--- config.mk ---
export PLATFORM = asap7
export DESIGN_NAME = hazard_ctrl_flat
export DESIGN_NICKNAME = d
export VERILOG_FILES = /design/src/rtl/hazard_ctrl_if.sv /design/src/rtl/hazard_ctrl.sv /design/src/flat_wrapper.sv
export SDC_FILE = /design/constraint.sdc
export NUM_CORES = 1
export LEC_CHECK = 0
export BUFFER_PORTS_ARGS = -buffer_cell BUFx2_ASAP7_75t_R
export CAP_MARGIN = 40
export CORE_AREA = 1.5 1.5 8.8 12.6
export CORNER = WC
export CTS_CLUSTER_DIAMETER = 20
export CTS_CLUSTER_SIZE = 30
export DETAILED_ROUTE_END_ITERATION = 8
export DIE_AREA = 0 0 10.3 14.1
export PLACE_DENSITY = 0.57
export SYNTH_ARGS = -nofsm -noshare
export SYNTH_HDL_FRONTEND = slang
export SYNTH_SLANG_ARGS = --single-unit
--- constraint.sdc ---
# times in ps, capacitances in fF
create_clock -name clock -period 540 [get_ports clock]
set_input_delay 108 -clock clock [delete_from_list [all_inputs] [get_ports clock]]
set_output_delay 108 -clock clock [all_outputs]
set_load 5 [all_outputs]
--- src/rtl/hazard_ctrl_if.sv ---
// hazard_ctrl_if: bundles the pipeline-side signals of the hazard controller.
//   master : CPU pipeline. It drives the IF/ID and ID/EX decode fields and the
//            branch outcome, and receives the enables, mux selects and counters.
//   slave  : hazard_ctrl.
// Ports:
//   ifid_ir[15:0]     instruction in ID (op[15:12] rs[11:10] rt[9:8] rd[7:6])
//   idex_regwrite     ID/EX producer writes a register
//   idex_wr[1:0]      ID/EX destination register
//   idex_memread      ID/EX producer is a load
//   branch_taken      EX resolved a taken branch this cycle
//   pc_write, ifid_write, ifid_flush, idex_bubble   pipeline control
//   fwd_a, fwd_b      EX-to-ID forwarding selects for the rs/rt reads
//   stall_cnt, flush_cnt   saturating performance counters
interface hazard_ctrl_if #(
    parameter int CNT_W = 16
);
    logic [15:0]      ifid_ir;
    logic             idex_regwrite;
    logic [1:0]       idex_wr;
    logic             idex_memread;
    logic             branch_taken;
    logic             pc_write;
    logic             ifid_write;
    logic             ifid_flush;
    logic             idex_bubble;
    logic             fwd_a;
    logic             fwd_b;
    logic [CNT_W-1:0] stall_cnt;
    logic [CNT_W-1:0] flush_cnt;

    modport master (
        output ifid_ir, idex_regwrite, idex_wr, idex_memread, branch_taken,
        input  pc_write, ifid_write, ifid_flush, idex_bubble, fwd_a, fwd_b,
        input  stall_cnt, flush_cnt
    );

    modport slave (
        input  ifid_ir, idex_regwrite, idex_wr, idex_memread, branch_taken,
        output pc_write, ifid_write, ifid_flush, idex_bubble, fwd_a, fwd_b,
        output stall_cnt, flush_cnt
    );
endinterface

--- src/rtl/hazard_ctrl.sv ---
// hazard_ctrl: hazard and sequencing controller for the 3-stage IF/ID/EX CPU.
// Detects RAW and load-use hazards between the instruction in ID and the
// producer in EX, drives the forwarding selects, stalls or flushes the front
// of the pipeline, and counts stall and flush cycles.
// Ports:
//   clock    pipeline clock; state updates on the falling edge, like the
//            pipeline registers
//   reset_n  asynchronous active-low reset
//   bus      hazard_ctrl_if.slave (decode inputs, pipeline controls, counters)
//
// state    | meaning
// ---------+-------------------------------------------------------------
// ST_RUN   | normal issue; hazards detected here start a stall
// ST_STALL | multi-cycle stall in progress, cnt = stall cycles still owed
module hazard_ctrl #(
    parameter bit FWD_EN     = 1'b1,
    parameter int RAW_STALL  = 1,
    parameter int LOAD_STALL = 1,
    parameter int CNT_W      = 16
) (
    input  logic         clock,
    input  logic         reset_n,
    hazard_ctrl_if.slave bus
);
    typedef enum logic {
        ST_RUN   = 1'b0,
        ST_STALL = 1'b1
    } state_t;

    // The cycle that detects the hazard is itself a stall cycle, so the
    // counter is loaded with the number of additional cycles still needed.
    localparam logic [2:0] RAW_RELOAD  = 3'(RAW_STALL - 1);
    localparam logic [2:0] LOAD_RELOAD = 3'(LOAD_STALL - 1);

    state_t           state;
    logic [2:0]       cnt;
    logic [CNT_W-1:0] stall_q;
    logic [CNT_W-1:0] flush_q;

    logic [3:0] op;
    logic [1:0] rs;
    logic [1:0] rt;
    logic       rs_src;
    logic       rt_src;
    logic       hit_a;
    logic       hit_b;
    logic       load_use;
    logic       raw;
    logic       do_flush;
    logic       do_stall;

    assign op = bus.ifid_ir[15:12];
    assign rs = bus.ifid_ir[11:10];
    assign rt = bus.ifid_ir[9:8];

    // Only the all-zero nop reads no register; ADDI and LW use rt as a
    // destination, not a source.
    assign rs_src = |bus.ifid_ir;
    assign rt_src = (op <= 4'd6) || (op == 4'd9) || (op == 4'd10) || (op == 4'd11);

    assign hit_a = bus.idex_regwrite && (bus.idex_wr != 2'd0) && (bus.idex_wr == rs) && rs_src;
    assign hit_b = bus.idex_regwrite && (bus.idex_wr != 2'd0) && (bus.idex_wr == rt) && rt_src;

    assign load_use = bus.idex_memread && (hit_a || hit_b);
    assign raw      = !FWD_EN && (hit_a || hit_b) && !load_use;

    // A taken branch wins over everything, including an ongoing stall.
    assign do_flush = bus.branch_taken;
    assign do_stall = !bus.branch_taken && ((state == ST_STALL) || load_use || raw);

    always_ff @(negedge clock or negedge reset_n) begin
        if (!reset_n) begin
            state   <= ST_RUN;
            cnt     <= 3'd0;
            stall_q <= '0;
            flush_q <= '0;
        end else begin
            if (do_flush) begin
                state <= ST_RUN;
                cnt   <= 3'd0;
                if (flush_q != '1) flush_q <= flush_q + 1'b1;
            end else if (do_stall) begin
                if (stall_q != '1) stall_q <= stall_q + 1'b1;
                if (state == ST_STALL) begin
                    cnt <= (cnt != 3'd0) ? cnt - 3'd1 : 3'd0;
                    if (cnt <= 3'd1) state <= ST_RUN;
                end else if (load_use) begin
                    cnt   <= LOAD_RELOAD;
                    state <= (LOAD_RELOAD != 3'd0) ? ST_STALL : ST_RUN;
                end else begin
                    cnt   <= RAW_RELOAD;
                    state <= (RAW_RELOAD != 3'd0) ? ST_STALL : ST_RUN;
                end
            end
        end
    end

    // Reset forces the outputs directly so an unknown instruction word in
    // IF/ID cannot reach the pipeline controls while reset_n is low.
    always_comb begin
        bus.pc_write    = 1'b0;
        bus.ifid_write  = 1'b0;
        bus.ifid_flush  = 1'b0;
        bus.idex_bubble = 1'b1;
        bus.fwd_a       = 1'b0;
        bus.fwd_b       = 1'b0;
        if (reset_n) begin
            if (do_flush) begin
                bus.pc_write    = 1'b1;
                bus.ifid_write  = 1'b1;
                bus.ifid_flush  = 1'b1;
                bus.idex_bubble = 1'b1;
            end else if (do_stall) begin
                bus.idex_bubble = 1'b1;
            end else begin
                bus.pc_write    = 1'b1;
                bus.ifid_write  = 1'b1;
                bus.idex_bubble = 1'b0;
                bus.fwd_a       = FWD_EN && hit_a && !bus.idex_memread;
                bus.fwd_b       = FWD_EN && hit_b && !bus.idex_memread;
            end
        end
    end

    assign bus.stall_cnt = stall_q;
    assign bus.flush_cnt = flush_q;
endmodule

--- src/flat_wrapper.sv ---
// flat-port wrapper written by rule: the top's interface ports become plain ports
module hazard_ctrl_flat 
#(
    parameter bit FWD_EN     = 1'b1,
    parameter int RAW_STALL  = 1,
    parameter int LOAD_STALL = 1,
    parameter int CNT_W      = 16
)
  (clock, reset_n, bus_ifid_ir, bus_idex_regwrite, bus_idex_wr, bus_idex_memread, bus_branch_taken, bus_pc_write, bus_ifid_write, bus_ifid_flush, bus_idex_bubble, bus_fwd_a, bus_fwd_b, bus_stall_cnt, bus_flush_cnt);
  hazard_ctrl_if #(.CNT_W(CNT_W)) bus_i ();
  input  logic clock;
  input  logic reset_n;
  input wire logic [$bits(bus_i.ifid_ir)-1:0] bus_ifid_ir;
  input wire logic [$bits(bus_i.idex_regwrite)-1:0] bus_idex_regwrite;
  input wire logic [$bits(bus_i.idex_wr)-1:0] bus_idex_wr;
  input wire logic [$bits(bus_i.idex_memread)-1:0] bus_idex_memread;
  input wire logic [$bits(bus_i.branch_taken)-1:0] bus_branch_taken;
  output wire logic [$bits(bus_i.pc_write)-1:0] bus_pc_write;
  output wire logic [$bits(bus_i.ifid_write)-1:0] bus_ifid_write;
  output wire logic [$bits(bus_i.ifid_flush)-1:0] bus_ifid_flush;
  output wire logic [$bits(bus_i.idex_bubble)-1:0] bus_idex_bubble;
  output wire logic [$bits(bus_i.fwd_a)-1:0] bus_fwd_a;
  output wire logic [$bits(bus_i.fwd_b)-1:0] bus_fwd_b;
  output wire logic [$bits(bus_i.stall_cnt)-1:0] bus_stall_cnt;
  output wire logic [$bits(bus_i.flush_cnt)-1:0] bus_flush_cnt;
  assign bus_i.ifid_ir = bus_ifid_ir;
  assign bus_i.idex_regwrite = bus_idex_regwrite;
  assign bus_i.idex_wr = bus_idex_wr;
  assign bus_i.idex_memread = bus_idex_memread;
  assign bus_i.branch_taken = bus_branch_taken;
  assign bus_pc_write = bus_i.pc_write;
  assign bus_ifid_write = bus_i.ifid_write;
  assign bus_ifid_flush = bus_i.ifid_flush;
  assign bus_idex_bubble = bus_i.idex_bubble;
  assign bus_fwd_a = bus_i.fwd_a;
  assign bus_fwd_b = bus_i.fwd_b;
  assign bus_stall_cnt = bus_i.stall_cnt;
  assign bus_flush_cnt = bus_i.flush_cnt;
  hazard_ctrl #(.FWD_EN(FWD_EN), .RAW_STALL(RAW_STALL), .LOAD_STALL(LOAD_STALL), .CNT_W(CNT_W)) u_core (.clock(clock), .reset_n(reset_n), .bus(bus_i));
endmodule
==> Yosys cells after proc, flatten, opt, wreduce, memory -nomap -nowiden <==
Cells that the tools add are included.
{ "totals": {"register_bits": 36, "in_bits": 23, "elab_cells": 61} }
{ "op_classes": {"n_eq_ne": 7, "n_lt_le_gt_ge": 2, "reduce_logical": 22, "n_mux": 22, "add_sub_neg": 3, "n_bitwise": 1} }
{ "op_table": {"columns": ["op", "count"], "rows": [
  ["16-bit by 1-bit adder with 16-bit output, second input constant", 2],
  ["16-bit != test, second input constant", 2],
  ["1-bit two-way mux", 18],
  ["16-bit OR reduction", 1],
  ["4-bit equality test, second input constant", 3],
  ["3-bit two-way mux", 4],
  ["1-bit logical AND", 9],
  ["1-bit logical OR", 5],
  ["2-bit equality test", 2],
  ["4-bit by 3-bit <= comparator with 1-bit output, second input constant", 1],
  ["2-bit nonzero test", 2],
  ["3-bit by 1-bit <= comparator with 1-bit output, second input constant", 1],
  ["3-bit AND reduction", 1],
  ["3-bit nonzero test", 1],
  ["3-bit by 1-bit subtractor with 3-bit output, second input constant", 1],
  ["1-bit zero test", 2],
  ["2-bit AND reduction", 1],
  ["1-bit NOT", 1]
]} }

==> Logic depth before layout (Yosys ltp) <==
Gate-level depths: netlist of run 1.
{ "depth": {"depth_word": 12, "ltp_mapped": 7, "mapped_depth_nobuf": 6} }

==> results of run 1 <==
## path summary, 6_finish.rpt
kind | startpoint | to | slack, ps | cells past startpoint
min in group asynchronous | reset_n | u_core.bus.flush_cnt[15] | 293 | 2
setup / recovery | u_core.state | bus_fwd_b | -252 | 6
hold / removal | u_core.cnt[2] | u_core.cnt[2] | 91 | 1
max in group asynchronous | reset_n | u_core.bus.flush_cnt[10] | 203 | 2
hold reg to reg | u_core.cnt[2] | u_core.cnt[2] | 91 | 1
setup reg to reg | u_core.bus.stall_cnt[4] | u_core.bus.stall_cnt[9] | -14 | 9
## area by class of cell
cell class,count,share of cell area (%)
clock buffers,5,1.04
clock inverters,36,3.20
inverters,42,4.03
multi-input cells,113,27.3
flip-flops and latches,36,27.7
well taps,80,4.74
tie cells,36,3.20
repair buffers,171,28.7
## cell usage after synthesis (all sizes together)
master	count	area (sq um)
AND5	2	0.233
AND3	3	0.262
NOR2	8	0.758
OA211	2	0.233
AND4	4	0.408
OAI21	11	1.28
TIEHI	1	0.0437
AO21	2	0.175
OR3	11	0.962
OA21	5	0.510
BUF	6	0.452
XNOR2	23	3.69
AND2	6	0.525
NAND2	5	0.437
AOI22	1	0.146
INV	43	1.88
OR2	3	0.292
OR4	13	1.37
DFFASRHQN	36	13.6
AOI21	3	0.350
AOI211	2	0.350
OR5	9	1.08
## logic make-up after synthesis
kind of cell | synth area share (%)
xor+xnor | 12.7
other cells | 0.150
buf+inv | 8.02
compound gates | 10.5
simple gates | 21.8
flops | 46.9
## placed cells by master (no fill, tap or decap), types with 3 or more instances in the layout
cell and count:
DFFASRHQNx1 36, TIEHIx1 36, OR3x1 11, XNOR2x2 23
AND4x1 3, BUFx4 5, OA21x2 5, AND2x2 5
NAND2x1 4, INVx2 6, BUFx2 119, NOR2x1 6
AND3x1 3, OR4x1 9, BUFx6f 15, BUFx3 36
OAI21x1 11, AOI21x1 3, OR5x1 7, OR4x2 4
INVx1 71
## power by group through the flow
stage               Combinational (mW)  Sequential, mW  Clock, mW
finish                           0.134          0.0744     0.0581
detailed placement               0.103          0.0752     0.0118
CTS                              0.123          0.0742     0.0589
global route                     0.141          0.0751     0.0655
global placement                 0.103          0.0752     0.0118
floorplan                       0.0567          0.0802     0.0118
## metrics by stage
step / hold WS [ps] / area [sq um] / setup TNS (ps) / setup WS [ps] / util, %
3_5_place_dp: 92.3 / 42.3 / -5848 / -210 / 54.2
2_1_floorplan: 82.2 / 31.3 / -3730 / -170 / -
6_report: 91.3 / 49.2 / -6379 / -252 / 62.9
5_1_grt: 97.1 / 49.2 / -6959 / -273 / 62.9
4_1_cts: 92.3 / 47.9 / -6811 / -272 / 61.3
3_3_place_gp: 90.0 / 42.3 / -5793 / -206 / 54.2
## state kept, by name (all words and copies together) (netlist names)
register	count
u_core.bus.flush_cnt	16
u_core.bus.stall_cnt	16
u_core.cnt	3
u_core.state	1
## worst max-delay path: cells and delay by family (launching register included)
kind	cells	cell delay, ps
DFF	1	86
AOI/OAI and AO/OA	1	28
buffers and inverters	2	53
and+or+nand+nor	3	137
## repair_timing
action / CTS / global route
gates resized for setup: 58 / 12
setup buffers: 32 / 17
gates cloned: 0 / 0
endpoints found under the setup margin: 58 / 57
pin swaps: 7 / 7
## routing by layer
metal	track usage, %	routed length (um)	vias up
M1	-	-	1103
M2	9.61	218	1388
M3	13.3	378	135
M4	2.67	60	51
M5	3.83	48	0
M6	0	0	0
M7	0	0	-
==> results.py, run 1 <==
metrics = {
    "cells_and_area": {
        "syn_to_final_growth_pct": 69.1,
        "n_fill_cell": 479,
        "register_area_sq_um": 13.6,
        "drive_above_1_share_pct": 53.1,
        "diodes": 0,
        "multi_input_area_sq_um": 13.4,
        "nets": 464,
        "finalNonFillerCells": 519,
    },
    "clock_network": {
        "cts_buffers": 5,
        "cts.sinks": 36,
        "insertion_delay_ps": 110,
        "cts-root-buf": "BUFx4",
        "cts.path.max_buffers": 2,
        "hold_buffers": 0,
        "cts_tree": "done",
        "clk_pin_slew_worst_paths_ps": 18,
        "h-tree-depth": 2,
    },
    "timing": {
        "hold_viol": 0,
        "layout_setup_ws_ps": -252,
        "rsz0062_at_grt": "true",
        "skew_ps": 7.96,
        "setup_viol": 56,
        "worstMarginPinSlew_ps": 100,
        "maxSlewViolCount": 0,
        "relSlewSlack_pct": 68.6,
    },
    "power_and_ir_drop": {
        "p_comb_share_pct": 50.3,
        "sw_frac_of_total_pct": 39.0,
        "clock_power_share_pct": 21.8,
        "peakVddDrop_uv": 1870,
        "p_int_mw": 0.162,
        "p_leak_nw": 617,
        "seq_power_share_pct": 27.9,
        "total_power_mw": 0.267,
        "p_sw_mw": 0.104,
        "power.density_nw_per_um2": 5420,
    },
    "route": {
        "viasPerCell": 5.16,
        "remaining_drc_errors": 0,
        "routed_wl_um": 704,
        "first_iter_violations": 54,
        "vias": 2677,
        "wl_per_cell_um": 1.36,
        "dr.pass1.iters": 3,
        "ant_nets": 0,
    },
    "setup_path": {
        "slowest_delay_ps": 86,
        "cp_max_fo": 3,
        "cp-start-kind": "register",
        "critPathKind": "reg2out",
        "cp.arrival_ps": 684,
        "cp.required_ps": 432,
        "cp_cell_sequence": "INVx1 > OR3x1 > OAI21x1 > AND2x4 > AND4x2 > BUFx6f",
        "crit_slowest_cell": "DFFASRHQNx1",
        "critPathCaptureType": "primary output",
    },
    "global_routing": {
        "grt_pass1_vias": 2756,
        "gr-total-overflow": 0,
        "grt_pass1_wl_mm": 1.16,
        "track_usage_pct": 6.00,
        "grt_max_degree": 39,
    },
    "die": {
        "dieArea_sq_um": 145,
        "io_pins": 61,
        "start_util_pct": 37.2,
        "core_area_sq_um": 78.1,
        "rows": 40,
        "fp.dieH_um": 14.1,
        "die_x_um": 10.3,
    },
    "placement": {
        "hpwl_um": 501,
        "routabilityCongestion": 0.504,
        "dp_cells": 432,
        "io_buffers": 52,
    },
    "yosys": {
        "syn_area_sq_um": 29.1,
        "postSynthAreaPerCell_sq_um": 0.146,
        "yosysSeqAreaShare_pct": 46.9,
        "ys_seq_elements": 36,
        "syn-instance-count": 199,
        "synthDistinctLibCells": 27,
        "ys_warn_count": 1,
    },
    "min_path": {
        "hold_path_class": "reg2reg",
    },
    "run_status": {
        "violations": "setup timing",
        "status": "finished with violations",
    },
    "flow_run": {
        "drv_cap": 0,
    },
}
(Power assumes the default switching activity.)
==> inputs of run 2 (changes only) <==
--- a/config.mk
+++ b/config.mk
@@ -5,15 +5,16 @@
 export SDC_FILE = /design/constraint.sdc
 export NUM_CORES = 1
 export LEC_CHECK = 0
+export ABC_AREA = 1
 export BUFFER_PORTS_ARGS = -buffer_cell BUFx2_ASAP7_75t_R
 export CAP_MARGIN = 40
-export CORE_AREA = 1.5 1.5 8.8 12.6
+export CORE_AREA = 0.8 0.8 9.1 13.3
 export CORNER = WC
 export CTS_CLUSTER_DIAMETER = 20
 export CTS_CLUSTER_SIZE = 30
 export DETAILED_ROUTE_END_ITERATION = 8
-export DIE_AREA = 0 0 10.3 14.1
-export PLACE_DENSITY = 0.57
+export DIE_AREA = 0 0 9.9 14.1
+export PLACE_DENSITY = 0.55
 export SYNTH_ARGS = -nofsm -noshare
 export SYNTH_HDL_FRONTEND = slang
 export SYNTH_SLANG_ARGS = --single-unit
==> results.py, run 2 <==
metrics = {
    "cells_and_area": {
        "finish.instance_area_sq_um": 59.8,
        "final_common_cell": "BUFx2",
        "final_util_pct": 58.3,
        "multi_input_area_sq_um": 21.3,
        "register_area_sq_um": 13.6,
        "nets": 522,
        "finalNonFillerCells": 592,
        "drive_above_1_share_pct": 56.6,
        "syn_to_final_growth_pct": 59.0,
        "n_fill_cell": 597,
        "mostFrequentLayoutCells": "117 x BUFx2, 59 x INVx1, 36 x DFFASRHQNx1, 36 x TIEHIx1, 32 x BUFx6f",
        "diodes": 0,
    },
    "route": {
        "viasPerCell": 4.84,
        "ant_nets": 0,
        "remaining_drc_errors": 0,
        "vias": 2865,
        "first_iter_violations": 23,
        "wl_per_cell_um": 1.23,
        "dr.pass1.iters": 3,
        "routed_wl_um": 728,
    },
    "run_status": {
        "violations": "setup timing",
        "status": "finished with violations",
    },
    "global_routing": {
        "grt_pass1_wl_mm": 1.24,
        "track_usage_pct": 6.88,
        "grt_pass1_vias": 3066,
        "gr-total-overflow": 0,
        "grt_max_degree": 42,
    },
    "timing": {
        "hold_ws_ps": 84.6,
        "setup_tns_ps": -6114,
        "setup_viol": 56,
        "hold_viol": 0,
        "relSlewSlack_pct": 67.5,
        "maxSlewViolCount": 0,
        "worstMarginPinSlew_ps": 104,
        "layout_setup_ws_ps": -246,
        "skew_ps": 10.5,
        "rsz0062_at_grt": "true",
    },
    "yosys": {
        "synth.most_common_cell": "DFFASRHQNx1",
        "ys_seq_elements": 36,
        "postSynthAreaPerCell_sq_um": 0.148,
        "synth_common_cells": "36 x DFFASRHQNx1, 33 x INVx1, 24 x XOR2x2",
        "yosysTopAreaCell": "DFFASRHQNx1",
        "synth_area_leaders": "DFFASRHQNx1 36%, XOR2x2 10%, NAND2x2 8.5%",
        "synth-async-reset-ratio_pct": 100,
        "yosysSeqAreaShare_pct": 36.3,
        "syn_area_sq_um": 37.6,
        "ys_warn_count": 1,
        "ys.flop_type": "DFFASRHQNx1",
        "yosysTopAreaCellShare_pct": 36.3,
        "synthDistinctLibCells": 32,
        "syn-instance-count": 255,
    },
    "min_path": {
        "hold_path_class": "reg2reg",
    },
    "setup_path": {
        "cp.required_ps": 432,
        "cp-start-kind": "register",
        "crit_buf_inv": 4,
        "critPathCaptureType": "primary output",
        "cp_cell_sequence": "NOR2x1 > INVx2 > NAND2x2 > BUFx6f > NOR2x2 > BUFx3 > AND3x4 > BUFx6f",
        "cp_max_fo": 3,
        "critPathTopFamily": "buffers and inverters",
        "critPathKind": "reg2out",
        "cpMostUsedCell": "BUFx6f",
        "cp.arrival_ps": 678,
        "crit_slowest_cell": "DFFASRHQNx1",
        "slowest_delay_ps": 93,
    },
    "placement": {
        "hpwl_um": 538,
        "dp_cells": 496,
        "dpl_worst_slack_ps": -177,
        "routabilityCongestion": 0.515,
        "place_area_sq_um": 50.7,
        "io_buffers": 52,
    },
    "clock_network": {
        "cts.path.max_buffers": 2,
        "cts-root-buf": "BUFx4",
        "cts_buffers": 5,
        "h-tree-depth": 2,
        "clk_pin_slew_worst_paths_ps": 18,
        "insertion_delay_ps": 114,
        "cts.sinks": 36,
        "cts_tree": "done",
        "hold_buffers": 0,
    },
    "flow_run": {
        "drv_cap": 0,
    },
    "power_and_ir_drop": {
        "p_leak_nw": 830,
        "peakVddDrop_uv": 1450,
        "power.density_nw_per_um2": 5040,
        "total_power_mw": 0.301,
    },
    "die": {
        "io_pins": 61,
        "core_area_sq_um": 103,
        "rows": 46,
        "fp.dieH_um": 14.1,
        "start_util_pct": 36.7,
        "dieArea_sq_um": 140,
        "die_x_um": 9.90,
    },
}
-- run 2: kinds of logic (layout without fill, tap and decap cells) --
logic type / count (synthesis) / in the layout / synth area share, %
xor+xnor: 29 / 29 / 12.5
flops: 36 / 36 / 36.3
other cells: 1 / 36 / 0.116
compound gates: 37 / 37 / 11.3
buf+inv: 54 / 264 / 8.45
simple gates: 98 / 98 / 31.3
-- run 2: area by class of cell --
class / count / area share, %
Inverter: 47 / 4.27
Sequential cell: 36 / 22.8
Tie cell: 36 / 2.63
Tap cell: 92 / 4.49
Timing Repair Buffer: 173 / 25.7
Clock inverter: 38 / 2.83
Clock buffer: 6 / 1.58
Multi-Input combinational cell: 164 / 35.7
-- run 2: final timing paths --
| path | start | to | slack [ps] | depth (start not counted) |
|---|---|---|---|---|
| setup / recovery | u_core.state | bus_fwd_a | -246 | 8 |
| hold / removal | u_core.cnt[2] | u_core.cnt[2] | 85 | 1 |
| setup reg to reg | u_core.bus.stall_cnt[3] | u_core.bus.stall_cnt[9] | 37 | 12 |
| hold reg to reg | u_core.cnt[2] | u_core.cnt[2] | 85 | 1 |
| max in group asynchronous | reset_n | u_core.bus.flush_cnt[1] | 204 | 2 |
| min in group asynchronous | reset_n | u_core.cnt[1] | 295 | 2 |
-- run 2: timing repair --
| action | in CTS | in global routing |
|---|---|---|
| gates cloned | 1 | 0 |
| resized for setup | 101 | 11 |
| endpoints found under the setup margin | 57 | 56 |
| setup buffers | 32 | 22 |
| pin swaps | 16 | 7 |
-- run 2: metal layers --
| metal | GRT usage (%) | routed length (um) | vias to the layer above |
|---|---|---|---|
| M4 | 3.00 | 54 | 47 |
| M6 | 0 | 0 | 0 |
| M2 | 11.8 | 242 | 1489 |
| M3 | 15.1 | 397 | 112 |
| M7 | 0 | 0 | - |
| M1 | - | - | 1217 |
| M5 | 3.65 | 34 | 0 |
-- run 2: report_power, final --
part           total, mW  internal (mW)  leakage, nW  switching, mW
clock             0.0767         0.0378         32.3         0.0388
sequential        0.0710         0.0635         79.5        0.00749
combinational      0.154         0.0766          719         0.0764
total              0.301          0.178          830          0.123
